--- config.mk ---
export PLATFORM = ihp-sg13g2
export DESIGN_NAME = idex_elastic_reg_flat
export DESIGN_NICKNAME = d
export VERILOG_FILES = /design/src/rtl/idex_elastic_reg_if.sv /design/src/rtl/idex_elastic_reg.sv /design/src/flat_wrapper.sv
export SDC_FILE = /design/constraint.sdc
export NUM_CORES = 1
export LEC_CHECK = 0
export ABC_AREA = 0
export BUFFER_PORTS_ARGS = -buffer_cell sg13g2_buf_2
export CORE_MARGIN = 20
export CORE_UTILIZATION = 62
export DETAILED_ROUTE_END_ITERATION = 10
export PLACE_DENSITY = 0.85
export SYNTH_ARGS = -nofsm -noshare
export SYNTH_HDL_FRONTEND = slang
export SYNTH_SLANG_ARGS = --single-unit
--- constraint.sdc ---
create_clock -name clk -period 3.01 [get_ports clk]
set_clock_uncertainty 0.15 [all_clocks]
set_input_delay 0.1505 -clock clk [delete_from_list [all_inputs] [get_ports clk]]
set_output_delay 0.1505 -clock clk [all_outputs]
set_load 0.02 [all_outputs]
--- src/rtl/idex_elastic_reg_if.sv ---
`default_nettype none
// ============================================================================
// Module      : idex_elastic_reg_if
// Description : Decode-to-execute bundle interface for the ID/EX elastic
//               register. Carries the decode-side valid/ready handshake, the
//               micro-command, data and register-number fields, the
//               execute-side handshake with the registered copies, the flush
//               request and the bubble counter.
//               master : driven by the pipeline around the stage
//               slave  : the elastic register itself
// Ports       : (interface signals)
//               flush                      discard all buffered entries
//               in_valid / in_ready        decode-side handshake
//               WB, M, EX                  micro-commands from decode
//               Data1, Data2, imm, PCplus  data words from decode
//               Rs, Rt, Rd                 register numbers from decode
//               out_valid / out_ready      execute-side handshake
//               *_out                      registered bundle toward execute
//               bubble_cnt                 saturating bubble-cycle count
// Revision    : 1.0 - initial release
// ============================================================================
interface idex_elastic_reg_if #(
   parameter int unsigned DATA_W = 32,
   parameter int unsigned REG_W  = 5,
   parameter int unsigned WB_W   = 3,
   parameter int unsigned M_W    = 3,
   parameter int unsigned EX_W   = 8,
   parameter int unsigned BCNT_W = 16
);

   // control
   logic              flush;

   // decode side
   logic              in_valid;
   logic              in_ready;
   logic [WB_W-1:0]   WB;
   logic [M_W-1:0]    M;
   logic [EX_W-1:0]   EX;
   logic [DATA_W-1:0] Data1;
   logic [DATA_W-1:0] Data2;
   logic [DATA_W-1:0] imm;
   logic [DATA_W-1:0] PCplus;
   logic [REG_W-1:0]  Rs;
   logic [REG_W-1:0]  Rt;
   logic [REG_W-1:0]  Rd;

   // execute side
   logic              out_valid;
   logic              out_ready;
   logic [WB_W-1:0]   WB_out;
   logic [M_W-1:0]    M_out;
   logic [EX_W-1:0]   EX_out;
   logic [DATA_W-1:0] Data1_out;
   logic [DATA_W-1:0] Data2_out;
   logic [DATA_W-1:0] imm_out;
   logic [DATA_W-1:0] PCplus_out;
   logic [REG_W-1:0]  Rs_out;
   logic [REG_W-1:0]  Rt_out;
   logic [REG_W-1:0]  Rd_out;

   // statistics
   logic [BCNT_W-1:0] bubble_cnt;

   modport master (
      output flush,
      output in_valid,
      input  in_ready,
      output WB, M, EX,
      output Data1, Data2, imm, PCplus,
      output Rs, Rt, Rd,
      input  out_valid,
      output out_ready,
      input  WB_out, M_out, EX_out,
      input  Data1_out, Data2_out, imm_out, PCplus_out,
      input  Rs_out, Rt_out, Rd_out,
      input  bubble_cnt
   );

   modport slave (
      input  flush,
      input  in_valid,
      output in_ready,
      input  WB, M, EX,
      input  Data1, Data2, imm, PCplus,
      input  Rs, Rt, Rd,
      output out_valid,
      input  out_ready,
      output WB_out, M_out, EX_out,
      output Data1_out, Data2_out, imm_out, PCplus_out,
      output Rs_out, Rt_out, Rd_out,
      output bubble_cnt
   );

endinterface : idex_elastic_reg_if
`default_nettype wire

--- src/rtl/idex_elastic_reg.sv ---
`default_nettype none
// ============================================================================
// Module      : idex_elastic_reg
// Description : ID/EX pipeline register with valid/ready handshakes on both
//               sides and a two-entry skid buffer (main + skid). The main
//               entry drives the execute-side outputs; the skid entry absorbs
//               one bundle while execute stalls so that in_ready is a pure
//               function of registered state. Supports flush, NOP gating of
//               the WB/M micro-commands whenever no bundle is valid, and a
//               saturating bubble counter.
// Ports       : clk    - clock, all state changes on the rising edge
//               rst_n  - synchronous active-low reset
//               bus    - idex_elastic_reg_if.slave (handshakes, bundle,
//                        flush, bubble_cnt)
// Revision    : 1.0 - initial release
// ============================================================================
module idex_elastic_reg #(
   parameter int unsigned DATA_W = 32,
   parameter int unsigned REG_W  = 5,
   parameter int unsigned WB_W   = 3,
   parameter int unsigned M_W    = 3,
   parameter int unsigned EX_W   = 8,
   parameter int unsigned BCNT_W = 16
) (
   input  logic              clk,
   input  logic              rst_n,
   idex_elastic_reg_if.slave bus
);

   // -------------------------------------------------------------------------
   // Constants
   // -------------------------------------------------------------------------
   localparam int unsigned c_BUNDLE_W = WB_W + M_W + EX_W + 4 * DATA_W + 3 * REG_W;

   // Entry-count states: the state encodes both valid bits
   //   EMPTY : main_valid=0 skid_valid=0
   //   ONE   : main_valid=1 skid_valid=0
   //   TWO   : main_valid=1 skid_valid=1
   localparam logic [1:0] c_ST_EMPTY = 2'd0;
   localparam logic [1:0] c_ST_ONE   = 2'd1;
   localparam logic [1:0] c_ST_TWO   = 2'd2;

   localparam logic [BCNT_W-1:0] c_CNT_ONE = {{(BCNT_W-1){1'b0}}, 1'b1};
   localparam logic [BCNT_W-1:0] c_CNT_MAX = {BCNT_W{1'b1}};

   // -------------------------------------------------------------------------
   // Declarations
   // -------------------------------------------------------------------------
   logic [1:0]            r_state;
   logic [1:0]            w_state_next;

   logic [c_BUNDLE_W-1:0] r_main_data;
   logic [c_BUNDLE_W-1:0] r_skid_data;
   logic [c_BUNDLE_W-1:0] w_in_bundle;

   logic                  w_main_valid;
   logic                  w_skid_valid;
   logic                  w_in_ready;
   logic                  w_accept;
   logic                  w_pop;
   logic                  w_keep;

   logic                  w_load_main_in;
   logic                  w_load_main_skid;
   logic                  w_load_skid;

   logic [WB_W-1:0]       w_main_wb;
   logic [M_W-1:0]        w_main_m;

   logic [BCNT_W-1:0]     r_bubble_cnt;

   // -------------------------------------------------------------------------
   // Handshake terms
   // -------------------------------------------------------------------------
   // in_ready depends only on registered state and rst_n, never on out_ready,
   // so no combinational path exists from execute back to decode.
   assign w_in_ready = rst_n & ~w_skid_valid;
   assign w_accept   = bus.in_valid & w_in_ready;
   assign w_pop      = w_main_valid & bus.out_ready;

   // A flush discards anything arriving this cycle and empties the buffer;
   // datapath loads are suppressed so the outputs stay quiet.
   assign w_keep     = ~bus.flush;

   // -------------------------------------------------------------------------
   // FSM: state register
   // -------------------------------------------------------------------------
   always_ff @(posedge clk) begin
      if (!rst_n) begin
         r_state <= c_ST_EMPTY;
      end else begin
         r_state <= w_state_next;
      end
   end

   // -------------------------------------------------------------------------
   // FSM: next-state logic
   // -------------------------------------------------------------------------
   always_comb begin
      w_state_next = r_state;
      if (bus.flush) begin
         w_state_next = c_ST_EMPTY;
      end else begin
         case (r_state)
            c_ST_EMPTY: begin
               if (w_accept) begin
                  w_state_next = c_ST_ONE;
               end
            end
            c_ST_ONE: begin
               if (w_accept && !w_pop) begin
                  w_state_next = c_ST_TWO;
               end else if (!w_accept && w_pop) begin
                  w_state_next = c_ST_EMPTY;
               end
            end
            c_ST_TWO: begin
               // in_ready is low here, so only a pop can change the state
               if (w_pop) begin
                  w_state_next = c_ST_ONE;
               end
            end
            default: begin
               w_state_next = c_ST_EMPTY;
            end
         endcase
      end
   end

   // -------------------------------------------------------------------------
   // FSM: output decode (valid bits of the two entries)
   // -------------------------------------------------------------------------
   always_comb begin
      w_main_valid = 1'b0;
      w_skid_valid = 1'b0;
      case (r_state)
         c_ST_ONE: begin
            w_main_valid = 1'b1;
         end
         c_ST_TWO: begin
            w_main_valid = 1'b1;
            w_skid_valid = 1'b1;
         end
         default: begin
            w_main_valid = 1'b0;
            w_skid_valid = 1'b0;
         end
      endcase
   end

   // -------------------------------------------------------------------------
   // Datapath load enables
   // -------------------------------------------------------------------------
   // Main takes the incoming bundle when it is empty, or when its current
   // bundle leaves in the same cycle. When main stays occupied, the incoming
   // bundle parks in skid. When execute consumes main while skid holds a
   // bundle, skid advances into main, preserving FIFO order.
   assign w_load_main_in   = w_keep & w_accept & (~w_main_valid | w_pop);
   assign w_load_skid      = w_keep & w_accept & w_main_valid & ~w_pop;
   assign w_load_main_skid = w_keep & w_skid_valid & w_pop;

   assign w_in_bundle = {bus.WB, bus.M, bus.EX,
                         bus.Data1, bus.Data2, bus.imm, bus.PCplus,
                         bus.Rs, bus.Rt, bus.Rd};

   // -------------------------------------------------------------------------
   // Entry storage
   // -------------------------------------------------------------------------
   always_ff @(posedge clk) begin
      if (!rst_n) begin
         r_main_data <= '0;
         r_skid_data <= '0;
      end else begin
         if (w_load_main_skid) begin
            r_main_data <= r_skid_data;
         end else if (w_load_main_in) begin
            r_main_data <= w_in_bundle;
         end

         if (w_load_skid) begin
            r_skid_data <= w_in_bundle;
         end
      end
   end

   // -------------------------------------------------------------------------
   // Bubble counter: counts edges at which no valid bundle is presented to
   // execute; saturates instead of wrapping and survives flush.
   // -------------------------------------------------------------------------
   always_ff @(posedge clk) begin
      if (!rst_n) begin
         r_bubble_cnt <= '0;
      end else if (!w_main_valid && (r_bubble_cnt != c_CNT_MAX)) begin
         r_bubble_cnt <= r_bubble_cnt + c_CNT_ONE;
      end
   end

   // -------------------------------------------------------------------------
   // Outputs
   // -------------------------------------------------------------------------
   assign {w_main_wb, w_main_m, bus.EX_out,
           bus.Data1_out, bus.Data2_out, bus.imm_out, bus.PCplus_out,
           bus.Rs_out, bus.Rt_out, bus.Rd_out} = r_main_data;

   // With no valid bundle, WB and M are forced to zero so that execute sees a
   // NOP (no register write, no memory access) whatever main still holds.
   assign bus.WB_out     = w_main_valid ? w_main_wb : '0;
   assign bus.M_out      = w_main_valid ? w_main_m  : '0;

   assign bus.in_ready   = w_in_ready;
   assign bus.out_valid  = w_main_valid;
   assign bus.bubble_cnt = r_bubble_cnt;

endmodule : idex_elastic_reg
`default_nettype wire
--- src/flat_wrapper.sv ---
// flat-port wrapper written by rule: the top's interface ports become plain ports
module idex_elastic_reg_flat 
#(
   parameter int unsigned DATA_W = 32,
   parameter int unsigned REG_W  = 5,
   parameter int unsigned WB_W   = 3,
   parameter int unsigned M_W    = 3,
   parameter int unsigned EX_W   = 8,
   parameter int unsigned BCNT_W = 16
)
  (clk, rst_n, bus_flush, bus_in_valid, bus_in_ready, bus_WB, bus_M, bus_EX, bus_Data1, bus_Data2, bus_imm, bus_PCplus, bus_Rs, bus_Rt, bus_Rd, bus_out_valid, bus_out_ready, bus_WB_out, bus_M_out, bus_EX_out, bus_Data1_out, bus_Data2_out, bus_imm_out, bus_PCplus_out, bus_Rs_out, bus_Rt_out, bus_Rd_out, bus_bubble_cnt);
  idex_elastic_reg_if #(.DATA_W(DATA_W), .REG_W(REG_W), .WB_W(WB_W), .M_W(M_W), .EX_W(EX_W), .BCNT_W(BCNT_W)) bus_i ();
  input  logic clk;
  input  logic rst_n;
  input wire logic [$bits(bus_i.flush)-1:0] bus_flush;
  input wire logic [$bits(bus_i.in_valid)-1:0] bus_in_valid;
  output wire logic [$bits(bus_i.in_ready)-1:0] bus_in_ready;
  input wire logic [$bits(bus_i.WB)-1:0] bus_WB;
  input wire logic [$bits(bus_i.M)-1:0] bus_M;
  input wire logic [$bits(bus_i.EX)-1:0] bus_EX;
  input wire logic [$bits(bus_i.Data1)-1:0] bus_Data1;
  input wire logic [$bits(bus_i.Data2)-1:0] bus_Data2;
  input wire logic [$bits(bus_i.imm)-1:0] bus_imm;
  input wire logic [$bits(bus_i.PCplus)-1:0] bus_PCplus;
  input wire logic [$bits(bus_i.Rs)-1:0] bus_Rs;
  input wire logic [$bits(bus_i.Rt)-1:0] bus_Rt;
  input wire logic [$bits(bus_i.Rd)-1:0] bus_Rd;
  output wire logic [$bits(bus_i.out_valid)-1:0] bus_out_valid;
  input wire logic [$bits(bus_i.out_ready)-1:0] bus_out_ready;
  output wire logic [$bits(bus_i.WB_out)-1:0] bus_WB_out;
  output wire logic [$bits(bus_i.M_out)-1:0] bus_M_out;
  output wire logic [$bits(bus_i.EX_out)-1:0] bus_EX_out;
  output wire logic [$bits(bus_i.Data1_out)-1:0] bus_Data1_out;
  output wire logic [$bits(bus_i.Data2_out)-1:0] bus_Data2_out;
  output wire logic [$bits(bus_i.imm_out)-1:0] bus_imm_out;
  output wire logic [$bits(bus_i.PCplus_out)-1:0] bus_PCplus_out;
  output wire logic [$bits(bus_i.Rs_out)-1:0] bus_Rs_out;
  output wire logic [$bits(bus_i.Rt_out)-1:0] bus_Rt_out;
  output wire logic [$bits(bus_i.Rd_out)-1:0] bus_Rd_out;
  output wire logic [$bits(bus_i.bubble_cnt)-1:0] bus_bubble_cnt;
  assign bus_i.flush = bus_flush;
  assign bus_i.in_valid = bus_in_valid;
  assign bus_in_ready = bus_i.in_ready;
  assign bus_i.WB = bus_WB;
  assign bus_i.M = bus_M;
  assign bus_i.EX = bus_EX;
  assign bus_i.Data1 = bus_Data1;
  assign bus_i.Data2 = bus_Data2;
  assign bus_i.imm = bus_imm;
  assign bus_i.PCplus = bus_PCplus;
  assign bus_i.Rs = bus_Rs;
  assign bus_i.Rt = bus_Rt;
  assign bus_i.Rd = bus_Rd;
  assign bus_out_valid = bus_i.out_valid;
  assign bus_i.out_ready = bus_out_ready;
  assign bus_WB_out = bus_i.WB_out;
  assign bus_M_out = bus_i.M_out;
  assign bus_EX_out = bus_i.EX_out;
  assign bus_Data1_out = bus_i.Data1_out;
  assign bus_Data2_out = bus_i.Data2_out;
  assign bus_imm_out = bus_i.imm_out;
  assign bus_PCplus_out = bus_i.PCplus_out;
  assign bus_Rs_out = bus_i.Rs_out;
  assign bus_Rt_out = bus_i.Rt_out;
  assign bus_Rd_out = bus_i.Rd_out;
  assign bus_bubble_cnt = bus_i.bubble_cnt;
  idex_elastic_reg #(.DATA_W(DATA_W), .REG_W(REG_W), .WB_W(WB_W), .M_W(M_W), .EX_W(EX_W), .BCNT_W(BCNT_W)) u_core (.clk(clk), .rst_n(rst_n), .bus(bus_i));
endmodule
==> flow_summary.toml, run 1 <==
[logic_synthesis]
fraction_of_the_yosys_area_taken_by_sequential_cells_pct = 48.9
synth_largest_area_cell = "dfrbpq_1"
synth_cell_type_count = 31
ys_top_cells_by_area = "dfrbpq_1 49%, mux2_1 17%, and2_1 8.8%"
postSynthRegisterBits = 332
yosys_warnings = 1
synthCells = 1869
netlist_area_mm2 = 0.0333
synthDominantCellAreaShare_pct = 48.9
synth.avg_cell_area_um2 = 17.8

[cells_and_area]
n_antenna_cell = 0
most-common-layout-cells = "346 x buf_2, 332 x dfrbpq_1, 332 x tiehi"
num-nets-final = 2821
fill_cells = 1815
utilization_pct = 80.8
final_layout_size_suffix_gt1_share_pct = 15.4
multiInputGateArea_mm2 = 0.0138
area_delta_synth_final_pct = 27.6
register_area_mm2 = 0.0163
layout.cells.most_common = "buf_2"

[run]
max_cap_violations = 0

[pwr]
power.density_mw_per_mm2 = 254
power.static_leakage_nw = 1010
power_mw = 10.8
net_switching_power_mw = 1.80
power_report.internal_total_mw = 8.97
power.share.sequential_pct = 56.8
irDropWorstVdd_v = 0.0110
power_switching_share_pct = 16.7
power.share.combinational_pct = 7.3
share_clk_of_total_power_pct = 35.9

[sta]
final_hold_viol_count = 0
final_period_minus_worst_setup_slack_ns = 2.36
final_critical_path_share_of_the_clock_period_pct = 78.3
finalHoldWorstSlack_ns = 0.0418
totalNegativeSetupSlack_ns = 0
pins_over_their_fanout_limit = 0
rsz0062_at_grt = "no"
slew_headroom_pct = 70.1
timing.final.max_slew_violations = 0
final-setup-viol-count = 0
worst-slew-pin-transition_ns = 0.750
setup_slack_ns = 0.652
max_clock_freq_ghz = 0.424

[detailed_routing]
dr.first_iter.drc_count = 1185
drt_wl_total_um = 80800
vias = 16200
number_of_nets_with_antenna_violations_after_routing = 0
drc_violations = 0
drt_first_pass_iters = 5
detail_route.wl_per_cell_um = 30.3
via_per_inst = 6.10

[worst_setup_path]
cp-start-kind = "register"
crit-reg2reg-launch = "u_core.r_state[1]"
timing_endpoint_of_the_critical_path = "u_core.r_main_data[77]"
worst_ep_arrival_time_ns = 2.41
worst-r2r-setup-slack_ns = 0.65
crit_type = "reg2reg"
critical_path.max_fanout = 8
setup.worst_path.end_class = "register"
rr_endpoint = "u_core.r_main_data[77]"
worst-endpoint-required_ns = 3.07
timing.critical_path.from = "u_core.r_state[1]"
r2r.worst_path.cells = 10

[floorplanning]
num_io_pins = 337
tap_cells = 0
initial_cell_density_of_the_core_pct = 63.4
chipHeight_um = 272
overall_die_area_mm2 = 0.0738
die-width_um = 272
placeableCoreArea_mm2 = 0.0525
placement_rows = 60

[clock_tree]
clockBufferDepth = 3
tritoncts.num_buffers = 51
cts_resized = 0
source_to_sink_clock_delay_at_the_later_pin_of_the_worst_skew_pair_ns = 0.32
cts_root_buf = "buf_8"
path_clk_slew_ns = 0.03
cts.sinks = 332
ctsHtreeMaxLevel = 3
cts_tree = "done"

[global_routing]
grt_remaining_overflow = 0
antenna_found_initial = 0
grt_max_degree = 9
vias_in_the_first_global_route = 15900
grt_usage_pct = 13.9
grt_pass1_wl_um = 120000

[placed_design]
place_congestion = 0.560
pre_cts_ws_ns = 0.754
portBuffers = 336
detailed_place_hpwl_um = 55500

[status]
status = "finished clean"

[worst_hold_path]
timing.hold.worst.class = "in2reg"
[stage by stage]
stage	instances	cell area, µm²
6_report	2664	42400
5_1_grt	2664	42400
4_1_cts	2664	42400
3_5_place_dp	2444	37400
3_3_place_gp	2444	37400
2_1_floorplan	2200	35700
[worst min path at each step]
| stage | from | end | slack, ns | cells past startpoint |
|---|---|---|---|---|
| final | bus_imm[9] | u_core.r_skid_data[56] | 0.04 | 3 |
| after global routing | bus_imm[9] | u_core.r_skid_data[56] | 0.003 | 3 |
| after CTS | bus_imm[9] | u_core.r_skid_data[56] | 0.009 | 3 |
| after detailed placement | u_core.bus.bubble_cnt[3] | u_core.bus.bubble_cnt[3] | 0.15 | 2 |
| after global placement | u_core.bus.bubble_cnt[6] | u_core.bus.bubble_cnt[6] | 0.14 | 2 |
| after floorplan | bus_out_ready | u_core.r_state[1] | 0.15 | 2 |
[cells in the mapped netlist (all sizes together)]
library cell	n
a21o	1
a21oi	166
a221oi	2
and2	323
and3	1
and4	3
buf	330
dfrbpq	332
inv	9
mux2	320
nand2	10
nand2b	7
nand3	163
nand3b	2
nand4	4
nor2	11
nor2b	5
nor3	10
nor4	2
o21ai	163
or3	2
or4	1
tiehi	1
xnor2	1
[sequential cells by signal (all words and copies together) (netlist names)]
register               cells
u_core.bus.bubble_cnt     16
u_core.r_main_data       157
u_core.r_skid_data       157
u_core.r_state             2
[metal layers]
| metal | GRT usage [%] | routed length, µm | vias to the layer above | part of all wire [%] |
|---|---|---|---|---|
| Metal5 | 0 | 43 | - | 0.053 |
| Metal4 | 1.35 | 5900 | 7 | 7.3 |
| Metal3 | 19.5 | 32100 | 929 | 40 |
| Metal2 | 36.8 | 42700 | 7517 | 53 |
| Metal1 | - | - | 7789 | - |
[cell families after synthesis]
group / Yosys count / share of synthesized area [%]
AOI/OAI and AO/OA: 332 / 9.10
xor gates and xnor gates: 1 / 0.0436
buffers and inverters: 339 / 9.47
DFF: 332 / 48.9
muxes: 320 / 17.5
other: 1 / 0.0218
and+or+nand+nor: 544 / 15.0
[power by group through the flow]
stage / sequential, mW / clock (mW) / combinational, mW
after floorplan: 6.16 / 0 / 0.408
after global placement: 6.17 / 0 / 0.591
after detailed placement: 6.17 / 0 / 0.606
after CTS: 6.12 / 3.86 / 0.742
after global routing: 6.13 / 4.03 / 0.837
final: 6.12 / 3.86 / 0.784
[area by class of cell]
class	instances	area share (%)
flip-flops and latches	332	38.3
multi-input cells	1197	32.6
repair buffers	736	17.6
tie cells	332	5.68
clock buffers	57	5.63
inverters	9	0.128
clock inverters	1	0.0257
[worst max-delay path: stages, from the launching register on]
cell and delay, ns:
dfrbpq_1 0.26, nor2b_1 0.29, buf_1 0.21, buf_1 0.19, buf_1 0.22, buf_1 0.19, buf_1 0.20, buf_1 0.20
nand3_1 0.11, a21oi_1 0.11, mux2_1 0.13
[repair_timing]
item                      CTS  global route
hold endpoints to repair  284             0
setup buffers               0             0
hold buffers              162             0
Note: power is estimated with default switching activity, not from simulation.
==> inputs of run 2 (changes only) <==
--- a/config.mk
+++ b/config.mk
@@ -8,9 +8,9 @@
 export ABC_AREA = 0
 export BUFFER_PORTS_ARGS = -buffer_cell sg13g2_buf_2
 export CORE_MARGIN = 20
-export CORE_UTILIZATION = 62
+export CORE_UTILIZATION = 52
 export DETAILED_ROUTE_END_ITERATION = 10
-export PLACE_DENSITY = 0.85
+export PLACE_DENSITY = 0.75
 export SYNTH_ARGS = -nofsm -noshare
 export SYNTH_HDL_FRONTEND = slang
 export SYNTH_SLANG_ARGS = --single-unit
==> constraint.sdc (replaced) <==
create_clock -name clk -period 1.94 [get_ports clk]
set_clock_uncertainty 0.15 [all_clocks]
set_input_delay 0.097 -clock clk [delete_from_list [all_inputs] [get_ports clk]]
set_output_delay 0.097 -clock clk [all_outputs]
set_load 0.02 [all_outputs]
==> flow_summary.toml, run 2 (synthesis gave the netlist of run 1 again) <==
[sta]
rsz0062_at_grt = "no"
final-setup-viol-count = 0
max_clock_freq_ghz = 0.537
timing.final.max_slew_violations = 0
totalNegativeSetupSlack_ns = 0
slew_headroom_pct = 87.8
finalHoldWorstSlack_ns = 0.155
pins_over_their_fanout_limit = 0
final_critical_path_share_of_the_clock_period_pct = 96.0
worst-slew-pin-transition_ns = 0.307
setup_slack_ns = 0.0769
final_period_minus_worst_setup_slack_ns = 1.86
final_hold_viol_count = 0

[cells_and_area]
register_area_mm2 = 0.0163
utilization_pct = 68.0
final_layout_size_suffix_gt1_share_pct = 16.0
final_cell_area_mm2 = 0.0428
num-nets-final = 2856
final-instance-count-excl-fill = 2699
area_delta_synth_final_pct = 28.7
fill_cells = 2880
multiInputGateArea_mm2 = 0.0138
n_antenna_cell = 0
layout.cells.most_common = "buf_2"
most-common-layout-cells = "356 x buf_2, 332 x dfrbpq_1, 332 x tiehi"

[detailed_routing]
number_of_nets_with_antenna_violations_after_routing = 0
detail_route.wl_per_cell_um = 28.0
vias = 15400
drc_violations = 0
drt_wl_total_um = 75500
drt_first_pass_iters = 4
dr.first_iter.drc_count = 847
via_per_inst = 5.69

[clock_tree]
cts_root_buf = "buf_8"
postCtsSetupBuffers = 0
cts.sinks = 332
tritoncts.num_buffers = 51
ctsHtreeMaxLevel = 3
source_to_sink_clock_delay_at_the_later_pin_of_the_worst_skew_pair_ns = 0.32
path_clk_slew_ns = 0.03
clockBufferDepth = 3
cts_tree = "done"

[floorplanning]
initial_cell_density_of_the_core_pct = 52.8
die-width_um = 293
tap_cells = 0
placement_rows = 66
overall_die_area_mm2 = 0.0858
chipHeight_um = 293
num_io_pins = 337
placeableCoreArea_mm2 = 0.0630

[placed_design]
place_congestion = 0.551
portBuffers = 336
detailed_place_hpwl_um = 57100
pre_cts_ws_ns = 0.0988
placement.cell_area_mm2 = 0.0378
post-place-cells = 2479

[worst_setup_path]
setup.worst_path.end_class = "register"
r2r.worst_path.cells = 7
crit-reg2reg-launch = "u_core.r_state[0]"
crit_type = "in2reg"
worst-r2r-setup-slack_ns = 0.15
worst_ep_arrival_time_ns = 1.91
critical_path.max_fanout = 8
worst-endpoint-required_ns = 1.99
cp-start-kind = "input pin"
rr_endpoint = "u_core.r_skid_data[64]"

[global_routing]
grt_pass1_wl_um = 113000
antenna_found_initial = 0
vias_in_the_first_global_route = 15700
grt_usage_pct = 11.2
grt_max_degree = 9
grt_remaining_overflow = 0

[worst_hold_path]
timing.hold.worst.start = "u_core.bus.bubble_cnt[6]"
worstHoldEndpoint = "u_core.bus.bubble_cnt[6]"
timing.hold.worst.class = "reg2reg"
timing.hold.worst_path_depth = 2

[status]
status = "finished clean"

[pwr]
power.density_mw_per_mm2 = 390
power_mw = 16.7
irDropWorstVdd_v = 0.0114
power.static_leakage_nw = 1590

[run]
max_cap_violations = 0
## run 2: cell count changes in the layout (fill, tap and decap cells not counted), sizes merged
cell	delta
buf	+35
## run 2: how the worst max path moves through the flow
stage / from / end / slack [ns] / depth (start not counted)
after floorplan: u_core.r_state[1] / u_core.bus.bubble_cnt[10] / 0.59 / 7
after global placement: u_core.r_state[1] / u_core.r_main_data[126] / 0.23 / 8
after global routing: bus_out_ready / u_core.r_skid_data[64] / 0.01 / 9
final: bus_out_ready / u_core.r_skid_data[64] / 0.08 / 9
after detailed placement: u_core.r_state[0] / u_core.r_skid_data[64] / 0.1 / 7
after CTS: bus_out_ready / u_core.r_skid_data[55] / 0.06 / 9
## run 2: what timing repair did
action                     CTS  global route
hold endpoints to repair   316             0
setup endpoints to repair    0            14
resized for setup            0             3
hold buffers               162             0
## run 2: final cells by class
| class | instances | area share, % |
|---|---|---|
| inverters | 9 | 0.127 |
| flip-flops and latches | 332 | 38.0 |
| clock buffers | 57 | 5.58 |
| clock inverters | 1 | 0.0254 |
| tie cells | 332 | 5.63 |
| multi-input cells | 1197 | 32.3 |
| repair buffers | 771 | 18.3 |
## run 2: layer usage
layer / vias to the layer above / part of all wire, % / track usage (%) / wire, µm
Metal1: 7846 / - / - / -
Metal3: 417 / 42 / 16.7 / 31700
Metal4: 4 / 3.5 / 0.307 / 2610
Metal5: - / 0.030 / 0 / 23
Metal2: 7090 / 55 / 28.9 / 41200
## run 2: power by group
part           switching [mW]  internal (mW)  total, mW
logic                   0.631          0.568       1.20
registers              0.0524           9.44       9.50
clock network            2.06           3.92       5.98
total                    2.74           13.9       16.7
## run 2: worst max-delay path, cell delays in order
cell,delay (ns)
dlygate4sd3_1,0.40
buf_2,0.13
nand2b_1,0.12
or4_2,0.36
buf_2,0.14
buf_1,0.17
buf_1,0.22
mux2_1,0.18
and2_1,0.09
